**src/rtl/io_handshake_unit_pkg.sv**
```systemverilog
// Shared definitions for the I/O instruction responder: FSM encoding and
// default widths used by io_handshake_unit and io_debouncer.
package io_handshake_unit_pkg;

    localparam int unsigned DATA_W_DEF     = 32;
    localparam int unsigned SW_W_DEF       = 10;
    localparam int unsigned DEB_CYCLES_DEF = 16;

    typedef enum logic [1:0] {
        ST_IDLE         = 2'd0,
        ST_WAIT_PRESS   = 2'd1,
        ST_DONE         = 2'd2,
        ST_WAIT_RELEASE = 2'd3
    } io_state_e;

endpackage : io_handshake_unit_pkg

```
**src/rtl/io_debouncer.sv**
```systemverilog
// Confirm-button conditioning: 2-FF synchronizer, inversion, stable-count
// debounce and a one-cycle pulse on each debounced press.
module io_debouncer
    import io_handshake_unit_pkg::*;
#(
    parameter int unsigned DEB_CYCLES = DEB_CYCLES_DEF
) (
    input  logic clk,
    input  logic reset,
    input  logic btn_raw_n,
    output logic btn_level,
    output logic press_pulse
);

    localparam int unsigned CNT_W = (DEB_CYCLES > 1) ? $clog2(DEB_CYCLES) : 1;
    localparam logic [CNT_W-1:0] CNT_LAST = CNT_W'(DEB_CYCLES - 1);

    logic [1:0]       sync_q;
    logic             btn_sync;
    logic             btn_q;
    logic             pulse_q;
    logic [CNT_W-1:0] cnt_q;
    logic             toggle;

    assign btn_sync = ~sync_q[1];
    assign toggle   = (btn_sync != btn_q) && (cnt_q == CNT_LAST);

    // NOTE: sequential state uses non-blocking assignments so every register
    // samples the pre-edge values of its neighbours, as the hardware does.
    always_ff @(posedge clk or negedge reset) begin
        if (!reset) begin
            // Synchronizer clears to the released (high) pin level.
            sync_q  <= 2'b11;
            btn_q   <= 1'b0;
            pulse_q <= 1'b0;
            cnt_q   <= '0;
        end else begin
            sync_q  <= {sync_q[0], btn_raw_n};
            pulse_q <= toggle & ~btn_q;
            if (btn_sync == btn_q) begin
                cnt_q <= '0;
            end else if (toggle) begin
                btn_q <= ~btn_q;
                cnt_q <= '0;
            end else begin
                cnt_q <= cnt_q + CNT_W'(1);
            end
        end
    end

    assign btn_level   = btn_q;
    assign press_pulse = pulse_q;

endmodule : io_debouncer

```
**src/rtl/io_handshake_unit.sv**
```systemverilog
// Responder for the core's IN/OUT instructions: stalls an IN until the
// operator confirms, captures the switches, and latches OUT data for display.
module io_handshake_unit
    import io_handshake_unit_pkg::*;
#(
    parameter int unsigned DATA_W     = DATA_W_DEF,
    parameter int unsigned SW_W       = SW_W_DEF,
    parameter int unsigned DEB_CYCLES = DEB_CYCLES_DEF
) (
    input  logic              clk,
    input  logic              reset,
    input  logic              io_req_in,
    input  logic              io_req_out,
    input  logic [DATA_W-1:0] wr_data,
    input  logic [SW_W-1:0]   switches,
    input  logic              confirm_n,
    output logic [DATA_W-1:0] rd_data,
    output logic              stall,
    output logic [DATA_W-1:0] out_data,
    output logic              btn_pressed
);

    io_state_e       state_q, state_d;
    logic [SW_W-1:0] sw_meta_q, sw_sync_q;
    logic            press_pulse;
    logic            capture;

    always_ff @(posedge clk or negedge reset) begin
        if (!reset) begin
            sw_meta_q <= '0;
            sw_sync_q <= '0;
        end else begin
            sw_meta_q <= switches;
            sw_sync_q <= sw_meta_q;
        end
    end

    io_debouncer #(
        .DEB_CYCLES (DEB_CYCLES)
    ) u_debouncer (
        .clk         (clk),
        .reset       (reset),
        .btn_raw_n   (confirm_n),
        .btn_level   (btn_pressed),
        .press_pulse (press_pulse)
    );

    // NOTE: every output of this block gets a default first, so no path
    // through the case leaves a signal unassigned and no latch is inferred.
    always_comb begin
        state_d = state_q;
        stall   = 1'b0;
        capture = 1'b0;
        unique case (state_q)
            ST_IDLE: begin
                if (io_req_in) begin
                    stall = 1'b1;
                    // A button still held from earlier must be released first.
                    state_d = btn_pressed ? ST_WAIT_RELEASE : ST_WAIT_PRESS;
                end
            end
            ST_WAIT_RELEASE: begin
                stall = 1'b1;
                if (!btn_pressed) begin
                    state_d = ST_WAIT_PRESS;
                end
            end
            ST_WAIT_PRESS: begin
                stall = 1'b1;
                if (press_pulse) begin
                    capture = 1'b1;
                    state_d = ST_DONE;
                end
            end
            ST_DONE: begin
                state_d = ST_IDLE;
            end
            default: begin
                state_d = ST_IDLE;
            end
        endcase
    end

    always_ff @(posedge clk or negedge reset) begin
        if (!reset) begin
            state_q  <= ST_IDLE;
            rd_data  <= '0;
            out_data <= '0;
        end else begin
            state_q <= state_d;
            if (capture) begin
                rd_data <= DATA_W'(sw_sync_q);
            end
            // Output instructions never stall and are accepted in any state.
            if (io_req_out) begin
                out_data <= wr_data;
            end
        end
    end

endmodule : io_handshake_unit

```
**config.mk**
```make
export PLATFORM = asap7
export DESIGN_NAME = io_handshake_unit
export DESIGN_NICKNAME = d
export VERILOG_FILES = /design/src/rtl/io_handshake_unit_pkg.sv /design/src/rtl/io_debouncer.sv /design/src/rtl/io_handshake_unit.sv
export SDC_FILE = /design/constraint.sdc
export NUM_CORES = 1
export LEC_CHECK = 0
export BUFFER_PORTS_ARGS = -buffer_cell BUFx2_ASAP7_75t_R
export CAP_MARGIN = 20
export CORE_UTILIZATION = 46
export CORNER = BC
export DETAILED_ROUTE_END_ITERATION = 10
export GPL_ROUTABILITY_DRIVEN = 1
export PLACE_DENSITY = 0.77
export SETUP_SLACK_MARGIN = 15.0
export SLEW_MARGIN = 20
export SYNTH_ARGS = -nofsm -noshare
export SYNTH_HDL_FRONTEND = slang
export SYNTH_SLANG_ARGS = --single-unit
```
**constraint.sdc**
```tcl
# times in ps, capacitances in fF
create_clock -name clk -period 110 [get_ports clk]
set_clock_uncertainty 5 [all_clocks]
set_input_delay 16.5 -clock clk [delete_from_list [all_inputs] [get_ports clk]]
set_output_delay 16.5 -clock clk [all_outputs]
set_load 5 [all_outputs]
```
==> flow_summary.ini <==
[status]
run_status = complete, but fails checks
failed_checks = negative hold slack, negative setup slack

[global_routing]
gr-total-overflow = 0
globalRouteTotalUtil_pct = 10.2
number_of_global_route_vias_before_repair = 3763
largest_net_degree_at_the_start_of_global_routing = 22
wire_length_of_the_first_global_routing_pass_um = 1770

[synth]
ys_seq_area_share_pct = 64.1
synthDominantCellAreaShare_pct = 64.1
synth.top_cells.by_count = DFFASRHQNx1, INVx1, AO21x1
synth-seq-cells = 72
yosys.cell_types.count = 24
netlist_area_um2 = 42.6
netlist_instances = 271
netlist_top_cells_area = DFFASRHQNx1, AO21x1, NOR2x1, INVx1, BUFx2
synthesis.area_per_instance_um2 = 0.157
ys_warn_count = 1
post-synth-top-count-cell = DFFASRHQNx1
synth_ff_type = DFFASRHQNx1
async_set_or_reset_flop_fraction_in_the_synthesized_netlist_pct = 100
dominant_cell_type_by_area_after_synthesis = DFFASRHQNx1

[worst_setup_path]
timing.setup.critical_path_class = reg -> out
crit_required_ps = 89
family_with_the_most_delay_on_the_worst_path = flip-flops
worst-endpoint-arrival_ps = 142
critical_path_cell_count = 3
endpoint_kind = primary output
timing.critical_path.slowest_cell_delay_ps = 47
critical_path_fanout_max = 2
depth_of_the_worst_register_to_register_path = 6
timing.critical_path.from_type = register
cp_max_delay_cell = DFFASRHQNx1
worst-path-buf-inv = 2
chain_of_cells_forming_the_critical_path = BUFx3, AO21x2, BUFx6f

[die]
core_area_um2 = 90.3
num_io_pins = 113
floorplan.rows = 35
dieHeight_um = 11.6
dieWidth_um = 11.6
initial_utilization_pct = 47.2
total_die_area_um2 = 135

[clock_tree]
root_buf_cell = BUFx2
cts.path.max_buffers = 2
cts_buffers = 9
h-tree-depth = 3
tritoncts_clock_tree = done
clock_sinks = 72
cts.clk_slew.worst_paths_ps = 28
clock_latency_ps = 48

[power_and_ir_drop]
vdd_drop_max_mv = 8.51
powerDensity_nw_per_um2 = 27800
power_leakage_nw = 37.3

[layout]
layoutNonFillerInstCount = 726
nFillCells = 360
layout-drive-gt1-share_pct = 52.0
area_growth_pct = 70.9
nNetsFinal = 698
post-route-util_pct = 80.6
antenna_cells_inserted = 0

[placement]
io_buffers = 90
dpl.cell_count = 512
gp_congestion = 0.559
detailedPlacementHpwl_um = 610

[sta]
setup_viol = 67
timing.final.hold_violations = 4
max_freq_mhz = 6120
timing.slew.headroom_pct = 88.0
final.setup.worst_slack_ps = -53.5
finalHoldWorstSlack_ps = -11.6
max_slew.worst_pin.slew_ps = 38.3
finalMaxSlewViolations = 0
final.min_clock_period_ps = 163
grt_setup_unrepaired = yes
final_min_period_over_clock_period_pct = 149

[detailed_routing]
avgRoutedWirePerCell_um = 1.71
drc_errors = 0
first_pass_iters = 4
drt-vias-per-instance = 5.43
drt-initial-drc-count = 98
routed-via-count = 3941
wl_um = 1240
antenna_violating_nets_post_route = 0

[worst_hold_path]
hold_depth = 3
worst_hold_path_type = in -> reg

[flow_run]
maxCapViolCount = 0
## what timing repair did
item | in CTS | in global routing
hold buffers | 115 | 27
resized for setup | 55 | 7
hold endpoints to repair | 117 | 28
setup buffers | 41 | 14
pin swaps | 14 | 2
gates cloned | 1 | 0
setup endpoints to repair | 62 | 86
## area by class of cell
type,count,area (µm²),area share [%]
flip-flops and latches,72,27.3,37.5
repair buffers,310,25.3,34.8
multi-input cells,104,9.93,13.6
tie cells,94,4.11,5.65
inverters,60,2.70,3.71
well taps,70,2.04,2.81
clock buffers,10,0.889,1.22
clock inverters,6,0.496,0.681
## path summary, 6_finish.rpt
| check | from | to | slack [ps] |
|---|---|---|---|
| hold reg to reg | u_debouncer.sync_q[0] | u_debouncer.sync_q[1] | 26 |
| min in group asynchronous | reset | out_data[17] | -0.1 |
| setup / recovery | state_q[1] | stall | -53 |
| hold / removal | io_req_in | state_q[0] | -12 |
| max in group asynchronous | reset | u_debouncer.sync_q[1] | 63 |
| setup reg to reg | state_q[1] | rd_data[9] | -43 |
## stage by stage
step	setup slack, ps	area (µm²)	setup TNS (ps)	total power [mW]
6_report	-53.5	72.8	-2085	2.02
3_5_place_dp	-21.0	54.9	-285	1.22
3_3_place_gp	-19.9	54.9	-255	1.22
4_1_cts	-52.8	69.3	-1878	1.95
5_1_grt	-60.0	72.8	-2393	2.08
2_1_floorplan	-19.4	46.7	-268	1.11
## power by group
part | switching (mW) | internal [mW]
Sequential | 0.0377 | 0.788
Clock | 0.382 | 0.207
Combinational | 0.305 | 0.305
Total | 0.725 | 1.30
## cell families (layout without fill, tap and decap cells)
family                    Yosys count  in the layout  synth area share, %
and+or+nand+nor                    54             54                 11.5
DFF                                72             72                 64.1
buffers and inverters              93            386                 12.7
xor gates and xnor gates            2              2                0.753
AOI/OAI and AO/OA                  48             48                 10.8
other                               2             94                0.205
## cells in the final DEF, fill, tap and decap left out
cell	n
AND2x2	3
AND3x1	4
AND4x1	10
AO21x1	32
AO21x2	2
AO32x1	1
AOI21x1	10
BUFx12	1
BUFx2	197
BUFx3	106
BUFx6f	16
DFFASRHQNx1	72
INVx1	56
INVx2	3
INVx3	5
INVx5	2
NAND2x1	4
NOR2x1	28
NOR2x2	2
OA21x2	2
OAI21x1	1
OR3x1	2
OR4x1	1
TIEHIx1	72
TIELOx1	22
XNOR2x2	1
XOR2x2	1
## routing by layer
metal	GRT usage [%]	vias to the layer above	wire length (µm)
M2	18.9	2022	349
M6	0	0	0
M7	0	-	0
M1	-	1465	-
M3	22.9	371	659
M5	3.61	0	70
M4	4.49	83	164
## tightest hold or removal path, delay by kind of cell
kind,cells,cell delay (ps)
AOI/OAI and AO/OA,1,14
and+or+nand+nor,1,13
buffers and inverters,1,12
## flip-flops by register name (all words and copies together) (netlist names)
| signal | count |
|---|---|
| u_debouncer.btn_level | 1 |
| out_data | 32 |
| sw_meta_q | 10 |
| sw_sync_q | 10 |
| u_debouncer.cnt_q | 4 |
| u_debouncer.sync_q | 2 |
| u_debouncer.press_pulse | 1 |
| rd_data | 10 |
| state_q | 2 |
No activity file was read; power rests on OpenSTA's default activity.
